<file path="src/rtl/dm_port_arbiter.sv">
// Two-port arbiter sharing the mmu data-memory port between the LSU (port 0) and a secondary master.
// Define DM_ARB_RR_EN for round-robin with burst limit; otherwise port 0 has fixed priority.
module dm_port_arbiter #(
  parameter int unsigned MAX_BURST = 4,
  parameter int unsigned BURST_W   = 3
) (
  input  logic        clk,
  input  logic        resetb,
  input  logic        req0_i,
  input  logic        req1_i,
  input  logic        we0_i,
  input  logic        we1_i,
  input  logic [31:0] addr0_i,
  input  logic [31:0] addr1_i,
  input  logic [31:0] wdata0_i,
  input  logic [31:0] wdata1_i,
  input  logic [3:0]  be0_i,
  input  logic [3:0]  be1_i,
  input  logic        sgn0_i,
  input  logic        sgn1_i,
  output logic        gnt0_o,
  output logic        gnt1_o,
  output logic        rvalid0_o,
  output logic        rvalid1_o,
  output logic [31:0] rdata_o,
  output logic        dm_we_o,
  output logic [31:0] dm_addr_o,
  output logic [31:0] dm_di_o,
  output logic [3:0]  dm_be_o,
  output logic        is_signed_o,
  input  logic [31:0] dm_do_i
);

  logic       sel0, sel1;
  logic [1:0] rd_pend_q, rd_pend_d;

`ifdef DM_ARB_RR_EN
  localparam logic [BURST_W-1:0] MaxBurst = BURST_W'(MAX_BURST);

  logic               owner_q, owner_d;
  logic [BURST_W-1:0] burst_cnt_q, burst_cnt_d;
  logic               pick1;

  // Winner under contention. A zero count means the owner has no live burst, so the
  // non-owner goes first (this is what makes port 0 win right after reset).
  always_comb begin
    pick1 = ~owner_q;
    if (burst_cnt_q != '0 && burst_cnt_q < MaxBurst) begin
      pick1 = owner_q;
    end
  end

  always_comb begin
    sel0 = req0_i & (~req1_i | ~pick1);
    sel1 = req1_i & (~req0_i | pick1);
  end

  always_comb begin
    owner_d     = owner_q;
    burst_cnt_d = '0;
    if (gnt0_o || gnt1_o) begin
      owner_d = gnt1_o;
      if (gnt1_o == owner_q) begin
        burst_cnt_d = (burst_cnt_q >= MaxBurst) ? burst_cnt_q : burst_cnt_q + BURST_W'(1);
      end else begin
        burst_cnt_d = BURST_W'(1);
      end
    end
  end

  always_ff @(posedge clk or negedge resetb) begin
    if (!resetb) begin
      owner_q     <= 1'b1;
      burst_cnt_q <= '0;
    end else begin
      owner_q     <= owner_d;
      burst_cnt_q <= burst_cnt_d;
    end
  end
`else
  logic unused_params;
  assign unused_params = ^{MAX_BURST, BURST_W};

  always_comb begin
    sel0 = req0_i;
    sel1 = req1_i & ~req0_i;
  end
`endif

  // Grants are forced low while reset is asserted.
  always_comb begin
    gnt0_o = resetb & sel0;
    gnt1_o = resetb & sel1;
  end

  always_comb begin
    dm_we_o     = 1'b0;
    dm_addr_o   = '0;
    dm_di_o     = '0;
    dm_be_o     = '0;
    is_signed_o = 1'b0;
    if (gnt0_o) begin
      dm_we_o     = we0_i;
      dm_addr_o   = addr0_i;
      dm_di_o     = wdata0_i;
      dm_be_o     = be0_i;
      is_signed_o = sgn0_i;
    end else if (gnt1_o) begin
      dm_we_o     = we1_i;
      dm_addr_o   = addr1_i;
      dm_di_o     = wdata1_i;
      dm_be_o     = be1_i;
      is_signed_o = sgn1_i;
    end
  end

  // Tracks which port's read the mmu pipeline register returns next cycle.
  always_comb begin
    rd_pend_d = {gnt1_o & ~we1_i, gnt0_o & ~we0_i};
  end

  always_ff @(posedge clk or negedge resetb) begin
    if (!resetb) begin
      rd_pend_q <= 2'b00;
    end else begin
      rd_pend_q <= rd_pend_d;
    end
  end

  always_comb begin
    rvalid0_o = rd_pend_q[0];
    rvalid1_o = rd_pend_q[1];
    rdata_o   = dm_do_i;
  end

endmodule

</file>
<file path="config.mk">
export PLATFORM = asap7
export DESIGN_NAME = dm_port_arbiter
export DESIGN_NICKNAME = d
export VERILOG_FILES = /design/src/rtl/dm_port_arbiter.sv
export SDC_FILE = /design/constraint.sdc
export NUM_CORES = 1
export LEC_CHECK = 0
export CAP_MARGIN = 20
export CORE_MARGIN = 1
export CORE_UTILIZATION = 40
export CORNER = TC
export CTS_CLUSTER_SIZE = 25
export DETAILED_ROUTE_END_ITERATION = 6
export DONT_BUFFER_PORTS = 1
export GPL_ROUTABILITY_DRIVEN = 0
export SYNTH_ARGS = -nofsm -noshare
export SYNTH_HDL_FRONTEND = slang
export SYNTH_SLANG_ARGS = --single-unit
</file>
<file path="constraint.sdc">
# times in ps, capacitances in fF
create_clock -name clk -period 170 [get_ports clk]
set_input_delay 25.5 -clock clk [delete_from_list [all_inputs] [get_ports clk]]
set_output_delay 25.5 -clock clk [all_outputs]
set_load 5 [all_outputs]
</file>
==> impl_metrics.toml, run 1 <==
[synth]
yosys.cell_types.count = 14
synth-xor-area-share = 0
synth_top_cell_area_share = 0.448
synth_area_per_cell_um2 = 0.124
synth_cells = 293
async_reset_ff_frac = 1.00
synth_adder_area_share = 0
ys_seq_elements = 2
area_fraction_in_compound_gates_after_synthesis = 0.448
yosys.cell_count.top_type = "AND2x2_ASAP7_75t_R"
ys_top_cells_by_count = "72 x AND2x2_ASAP7_75t_R, 71 x AND3x1_ASAP7_75t_R, 70 x AO31x2_ASAP7_75t_R"
main_combinational_cell_family_by_area_after_synthesis = "compound AO/OA/AOI/OAI gates"
synth_flop_cell = "DFFASRHQNx1_ASAP7_75t_R"
synth_seq_area_share = 0.0208
synth_top_cells_by_area = "AO31x2_ASAP7_75t_R 45%, AND2x2_ASAP7_75t_R 17%, AND3x1_ASAP7_75t_R 17%, BUFx2_ASAP7_75t_R 7.8%, BUFx4f_ASAP7_75t_R 4.5%"
yosysWarningCount = 1
synth_simple_gate_area_frac = 0.346
syn-cell-area_um2 = 36.4
synth_top_area_cell = "AO31x2_ASAP7_75t_R"

[floorplanning]
core_area_um2 = 89.8
floorplan.die_area_um2 = 133
top_level_ports = 282
die_height_um = 11.5
initial_core_util = 0.406
rows = 35
die_w_um = 11.5

[setup_path]
critPathSlowestCell = "AND3x1_ASAP7_75t_R"
worstPathBufferInverterCount = 0
crit_path_cell_trace = "AND3x1 > AO31x2"
worst_path_dominant_cell_family = "simple AND/OR/NAND/NOR gates"
crit_fanout = 144
critical_path.endpoint_type = "output pin"
cp_data_arrival_time_ps = 216
worst_ep_required_time_ps = 145
criticalPathCategory = "input pin to output pin"
timing.critical_path.slowest_cell_delay_ps = 56
worstSetupPathDepth = 2
critPathLaunchType = "input pin"

[detailed_routing]
route.vias.total = 2375
drtPass1Iterations = 3
vias_per_cell = 7.86
wl_per_cell_um = 2.75
drt_iter0_drc = 68
drt_drc_violations_left = 0
ant_nets = 0
finalWirelength_um = 831

[grt]
grt_util_all_layers = 0.0682
number_of_global_route_vias_before_repair = 2338
global_route_wire_length_before_repair_um = 1210
grt_start_max_net_pins = 145
grt.overflow.total = 0

[sta]
slew_viol_final = 0
worst_slew_pin_slew_ps = 305
final.min_clock_period_ps = 241
post-route-worst-setup-slack_ps = -71.3
setup-violations-final = 74
hold_viol = 0
timing.slew.headroom = 0.0477
min_period_over_period = 1.42
fmax_mhz = 4140
rsz0062_at_grt = "yes"

[final_layout]
reg_top3 = "rd_pend_q: 2 flops"
registers.top_by_ff_count = "rd_pend_q"
layout_area_overhead_pct = -8.37
final_design_area_no_fill_um2 = 33.4
final_net_count = 410
layout-drive-gt1-share = 0.659
largest_register_ffs = 2
antenna_cells = 0

[power_and_ir_drop]
max-vdd-ir-drop_uv = 1290
total_power_mw = 0.204
power_density_of_the_placed_cells_nw_per_um2 = 6120
p_leak_nw = 23.9

[cts]
count_of_buffers_added_by_post_cts_timing_repair_for_setup = 0
count_of_clock_tree_sinks = 2
cts_max_path_buffers = 2
tritoncts = "done"
cts.reportedPaths.clkPinSlew_ps = 7
cts_htree_levels = 1
cts_made_buffers = 3
clock_tree.root_cell = "BUFx2_ASAP7_75t_R"

[placement]
dpl-instance-area_um2 = 32.8
port_buffers = 0
detailedPlacementHpwl_um = 639

[status]
violations = "negative setup slack"
run_status = "finished, violations left"

[job]
maximum_capacitance_violations = 0

[hold_path]
hold_depth = 2
hold_crit_class = "input pin to register"
[layer usage]
| metal | GRT usage | vias to the layer above | wire, um | part of all wire |
|---|---|---|---|---|
| M1 | - | 891 | - | - |
| M2 | 0.137 | 1068 | 286 | 0.34 |
| M3 | 0.105 | 251 | 296 | 0.36 |
| M4 | 0.0556 | 147 | 142 | 0.17 |
| M5 | 0.0424 | 18 | 103 | 0.12 |
| M6 | 0.00426 | 0 | 2 | 0.0024 |
| M7 | 0 | - | 0 | 0 |
[where the power goes]
group	total, mW	switching (mW)	leakage [nW]	internal, mW
Clock	0.0249	0.00734	0.205	0.0176
Combinational	0.170	0.0967	23.4	0.0735
Sequential	0.00920	0.000135	0.297	0.00907
[repair_timing]
action,in CTS,in global routing
endpoints found under the hold margin,3,0
hold buffers,3,0
resized for setup,0,3
setup endpoints to repair,0,61
[cell type report]
class                           count  area [um^2]
Fill cell                         412         56.4
Sequential cell                     2        0.758
Tie cell                            2       0.0875
Inverter                            5        0.262
Clock buffer                        3        0.219
Timing Repair Buffer                6        0.948
Multi-Input combinational cell    214         29.1
Tap cell                           70         2.04
[cells by family after synthesis]
logic type,count (synthesis)
buffers and inverters,76
other,1
and+or+nand+nor,144
DFF,2
AOI/OAI and AO/OA,70
[cells in the final DEF (no fill, tap or decap), drive strengths merged]
cell type,instances
AND2,72
INV,5
AO31,70
TIEHI,2
AND3,71
BUF,9
AND4,1
DFFASRHQN,2
[stage by stage]
| stage | hold slack, ps | utilization | setup WS, ps | setup TNS (ps) | std cells |
|---|---|---|---|---|---|
| floorplan | 4.34 | - | 14.6 | 0 | 294 |
| global placement | 8.84 | 0.365 | 13.9 | 0 | 296 |
| detailed placement | 8.22 | 0.365 | 15.0 | 0 | 296 |
| CTS | 0.586 | 0.370 | 14.8 | 0 | 302 |
| global route | 1.66 | 0.372 | -0.348 | -0.503 | 302 |
| finish | 2.53 | 0.372 | -71.3 | -2731 | 302 |
[path summary, 6_finish.rpt]
check	startpoint	to	slack, ps
worst max-delay path	resetb	dm_we_o	-71
worst min-delay path	we0_i	rd_pend_q[0]	3
max in group asynchronous	resetb	rd_pend_q[0]	147
min in group asynchronous	resetb	rd_pend_q[1]	8
(Power assumes the default switching activity.)
==> run 2: changes to the inputs <==
--- a/config.mk
+++ b/config.mk
@@ -13,6 +13,7 @@
 export DETAILED_ROUTE_END_ITERATION = 6
 export DONT_BUFFER_PORTS = 1
 export GPL_ROUTABILITY_DRIVEN = 0
+export PLACE_DENSITY = 0.57
 export SYNTH_ARGS = -nofsm -noshare
 export SYNTH_HDL_FRONTEND = slang
 export SYNTH_SLANG_ARGS = --single-unit
==> run 2 against run 1 <==
Net effect:
- the run still ends with negative setup slack unresolved
- total power barely moved
- setup slack better by 59 ps
- largest cell class unchanged
- final cell count is 2.0% higher
- hold slack better by 0.23 ps
- fmax is 32% higher
- clock power about the same
- wire length rose by 4.2%
- critical endpoint is now dm_addr_o[0]
- sequential power barely moved
- critical path type unchanged
- critical path depth unchanged
==> impl_metrics.toml, run 2 (synthesized netlist as in run 1, its figures left out) <==
[placement]
detailedPlacementHpwl_um = 686
port_buffers = 0
dp_slack_ps = 8.60
dp.cells = 301
dpl-instance-area_um2 = 33.0

[grt]
global_route_wire_length_before_repair_um = 1270
grt_start_max_net_pins = 145
grt_util_all_layers = 0.0718
grt.overflow.total = 0
globalRoutem3Util = 0.111
number_of_global_route_vias_before_repair = 2443
gr-max-usage-layer = "M2"
grt.m4_usage = 0.0646
global_route.usage.m2 = 0.132

[detailed_routing]
drt_iter0_drc = 42
ant_nets = 0
vias_per_cell = 7.92
drtPass1Iterations = 3
drt_drc_violations_left = 0
wl_per_cell_um = 2.81
route.vias.total = 2440
finalWirelength_um = 866

[cts]
cts.reportedPaths.clkPinSlew_ps = 7
tritoncts = "done"
clock_tree.root_cell = "BUFx2_ASAP7_75t_R"
cts_made_buffers = 3
cts_htree_levels = 1
count_of_clock_tree_sinks = 2
count_of_buffers_added_by_post_cts_timing_repair_for_setup = 0
cts_max_path_buffers = 2

[hold_path]
hold_start = "we0_i"
hold_crit_class = "input pin to register"

[power_and_ir_drop]
total_power_mw = 0.205
p_leak_nw = 24.0
max-vdd-ir-drop_uv = 1140
power_density_of_the_placed_cells_nw_per_um2 = 6090

[sta]
slew_viol_final = 0
finalSetupTns_ps = -149
rsz0062_at_grt = "no"
final.min_clock_period_ps = 182
setup-violations-final = 19
min_period_over_period = 1.07
worst_slew_pin_slew_ps = 154
post-route-worst-setup-slack_ps = -12.4
hold_viol = 0
timing.slew.headroom = 0.519
hold_slack_ps = 2.76
fmax_mhz = 5480

[status]
run_status = "finished, violations left"
violations = "negative setup slack"

[final_layout]
registers.top_by_ff_count = "rd_pend_q"
final_cells = 308
n_fill_cell = 422
layout_area_overhead_pct = -7.85
postLayoutCoreUtil = 0.374
antenna_cells = 0
final_net_count = 416
largest_register_ffs = 2
final_design_area_no_fill_um2 = 33.6
final_common_cell = "AND2x2_ASAP7_75t_R"
layout_common_cells = "72 x AND2x2_ASAP7_75t_R, 71 x AND3x1_ASAP7_75t_R, 70 x AO31x2_ASAP7_75t_R"
reg_top3 = "rd_pend_q: 2 flops"
layout-drive-gt1-share = 0.664

[floorplanning]
top_level_ports = 282
die_height_um = 11.5
floorplan.die_area_um2 = 133
rows = 35
initial_core_util = 0.406
die_w_um = 11.5
core_area_um2 = 89.8

[job]
maximum_capacitance_violations = 0

[setup_path]
criticalPathCategory = "input pin to output pin"
critical_path.endpoint_type = "output pin"
crit_fanout = 144
critPathSlowestCell = "AND3x1_ASAP7_75t_R"
cp_data_arrival_time_ps = 157
critical_path_start = "resetb"
worstPathBufferInverterCount = 0
timing.critical_path.slowest_cell_delay_ps = 45
crit_path_cell_trace = "AND3x1 > AO31x2"
worst_ep_required_time_ps = 145
worst_path_dominant_cell_family = "simple AND/OR/NAND/NOR gates"
critPathLaunchType = "input pin"
[run 2: cell types whose count changed in the layout (fill, tap and decap cells not counted), sizes merged]
cell	before	now
BUF	9	15
[run 2: worst paths after layout]
check	end	slack, ps	depth (start not counted)
max in group asynchronous	rd_pend_q[0]	135	2
hold / removal	rd_pend_q[0]	3	2
min in group asynchronous	rd_pend_q[1]	18	2
setup / recovery	dm_addr_o[0]	-12	2
[run 2: layout make-up]
cell class / count / area [um^2] / area share
Sequential cell: 2 / 0.758 / 0.0226
Tie cell: 2 / 0.0875 / 0.00261
Multi-Input combinational cell: 214 / 28.9 / 0.862
Clock buffer: 3 / 0.219 / 0.00652
Inverter: 5 / 0.262 / 0.00782
Tap cell: 70 / 2.04 / 0.0608
Timing Repair Buffer: 12 / 1.25 / 0.0374
[run 2: routing by layer]
| metal | share of wire | up-vias | routed length, um |
|---|---|---|---|
| M1 | - | 903 | - |
| M2 | 0.30 | 1108 | 262 |
| M3 | 0.36 | 262 | 309 |
| M4 | 0.20 | 149 | 169 |
| M5 | 0.14 | 18 | 122 |
| M6 | 0.0023 | 0 | 2 |
| M7 | 0 | - | 0 |
[run 2: repair_timing]
action | in CTS | in global routing
hold buffers | 4 | 0
gates resized for setup | 0 | 2
hold endpoints to repair | 3 | 0
setup endpoints to repair | 0 | 37
[run 2: power breakdown]
part	total (mW)	internal, mW	leakage, nW	switching [mW]
sequential	0.00921	0.00907	0.297	0.000140
clock	0.0249	0.0176	0.205	0.00737
combinational	0.170	0.0732	23.5	0.0972
total	0.205	0.0998	24.0	0.105
==> run 3: changes to the inputs <==
==> constraint.sdc (replaced) <==
# times in ps, capacitances in fF
create_clock -name clk -period 200 [get_ports clk]
set_input_delay 30 -clock clk [delete_from_list [all_inputs] [get_ports clk]]
set_output_delay 30 -clock clk [all_outputs]
set_load 5 [all_outputs]
==> run 3 against run 2 <==
Net effect:
- the flow now finishes without violations
- combinational power shrank 17%
- first-iteration DRC count decreased by 12%
- wire length is 3.1% lower
- core utilization down 0.76 points
- die area unchanged
- flip-flop and latch count is the same
- final area is 2.0% lower
- clock power down 15%
- hold slack improved by 1.3 ps
- critical endpoint is now dm_addr_o[8]
==> impl_metrics.toml, run 3 (synthesized netlist as in run 1, its figures left out) <==
[sta]
worst_slew_pin_slew_ps = 120
min_period_over_period = 0.925
fmax_mhz = 5410
setup-violations-final = 0
final.min_clock_period_ps = 185
slew_viol_final = 0
hold_slack_ps = 4.02
rsz0062_at_grt = "no"
hold_viol = 0
timing.slew.headroom = 0.625
finalSetupTns_ps = 0

[floorplanning]
initial_core_util = 0.406
rows = 35
floorplan.die_area_um2 = 133
die_w_um = 11.5
core_area_um2 = 89.8
top_level_ports = 282
die_height_um = 11.5

[setup_path]
cp_data_arrival_time_ps = 155
critical_path.endpoint_type = "output pin"
worst_ep_required_time_ps = 170
crit_fanout = 72
critPathLaunchType = "input pin"
criticalPathCategory = "input pin to output pin"

[final_layout]
layout-drive-gt1-share = 0.654
antenna_cells = 0
largest_register_ffs = 2
final_common_cell = "AND2x2_ASAP7_75t_R"
registers.top_by_ff_count = "rd_pend_q"
n_fill_cell = 408
final-seq-area_um2 = 0.758
layout_area_overhead_pct = -9.73
reg_top3 = "rd_pend_q: 2 flops"
multi_input_area_um2 = 28.9
layout_common_cells = "72 x AND2x2_ASAP7_75t_R, 71 x AND3x1_ASAP7_75t_R, 70 x AO31x2_ASAP7_75t_R"
final_net_count = 409

[grt]
grt_start_max_net_pins = 145
global_route_wire_length_before_repair_um = 1250
grt_util_all_layers = 0.0700
grt.overflow.total = 0
number_of_global_route_vias_before_repair = 2367

[power_and_ir_drop]
internal-power_mw = 0.0823
power_density_of_the_placed_cells_nw_per_um2 = 5180
power.share.clock = 0.125
max-vdd-ir-drop_uv = 1530
p_leak_nw = 23.1
power_switching_mw = 0.0881
pwr-share-comb = 0.829
power_switching_share = 0.517
sequentialPowerShare = 0.046

[cts]
clock_tree.root_cell = "BUFx2_ASAP7_75t_R"
cts.reportedPaths.clkPinSlew_ps = 7
count_of_buffers_added_by_post_cts_timing_repair_for_setup = 0
tritoncts = "done"
count_of_clock_tree_sinks = 2
post_cts_hold_buffer_count = 2
cts_made_buffers = 3
cts_htree_levels = 1
cts_max_path_buffers = 2
postCtsResizedCells = 0

[job]
maximum_capacitance_violations = 0

[detailed_routing]
ant_nets = 0
vias_per_cell = 7.90
wl_per_cell_um = 2.79
finalWirelength_um = 839
drt_drc_violations_left = 0
route.vias.total = 2378
drt_iter0_drc = 37
drtPass1Iterations = 3

[placement]
port_buffers = 0
detailedPlacementHpwl_um = 657

[hold_path]
hold_crit_class = "input pin to register"

[status]
run_status = "finished clean"
==> run 3: cell count changes in the layout (fill, tap and decap cells not counted) <==
cell,change
BUFx10_ASAP7_75t_R,+1
BUFx2_ASAP7_75t_R,-2
BUFx3_ASAP7_75t_R,-2
BUFx4f_ASAP7_75t_R,-1
BUFx6f_ASAP7_75t_R,-3
INVx3_ASAP7_75t_R,+1
INVx4_ASAP7_75t_R,-1
==> run 3: area by class of cell <==
cell class / instances / share of cell area
multi-input combinational: 214 / 0.880
sequential: 2 / 0.0231
tie: 2 / 0.00266
clock buffer: 3 / 0.00665
inverter: 5 / 0.00754
timing repair buffer: 5 / 0.0177
tap: 70 / 0.0621
==> run 3: path summary, 6_finish.rpt <==
kind / startpoint / slack [ps] / cells past startpoint / to
setup / recovery: req0_i / 15 / 3 / dm_addr_o[8]
max in group asynchronous: resetb / 162 / 2 / rd_pend_q[0]
min in group asynchronous: resetb / 21 / 2 / rd_pend_q[1]
hold / removal: we1_i / 4 / 2 / rd_pend_q[1]
==> run 3: through the flow <==
step | setup slack [ps] | cells | cell area [um^2] | utilization | power, mW
finish | 15.1 | 301 | 32.9 | 0.366 | 0.170
global route | 17.0 | 301 | 32.9 | 0.366 | 0.177
CTS | 26.4 | 301 | 32.9 | 0.366 | 0.172
detailed placement | 26.3 | 296 | 32.5 | 0.362 | 0.150
global placement | 26.9 | 296 | 32.5 | 0.362 | 0.149
floorplan | 35.6 | 294 | 36.5 | - | 0.214
==> run 3: power groups by stage <==
| stage | combinational, mW | clock (mW) | sequential, mW |
|---|---|---|---|
| 2_1_floorplan | 0.206 | 0 | 0.00789 |
| 3_3_place_gp | 0.142 | 0 | 0.00790 |
| 3_5_place_dp | 0.142 | 0 | 0.00793 |
| 4_1_cts | 0.143 | 0.0215 | 0.00784 |
| 5_1_grt | 0.146 | 0.0227 | 0.00787 |
| 6_report | 0.141 | 0.0212 | 0.00783 |
==> run 3: critical path, cell delays in order <==
cell	delay, ps
INVx3_ASAP7_75t_R	17
BUFx10_ASAP7_75t_R	30
AO31x2_ASAP7_75t_R	45
==> run 3: layer usage <==
metal	vias to the layer above	global-route usage	wire, um
M7	-	0	0
M6	0	0.00426	2
M4	146	0.0595	151
M1	889	-	-
M3	262	0.112	301
M2	1063	0.130	272
M5	18	0.0477	111
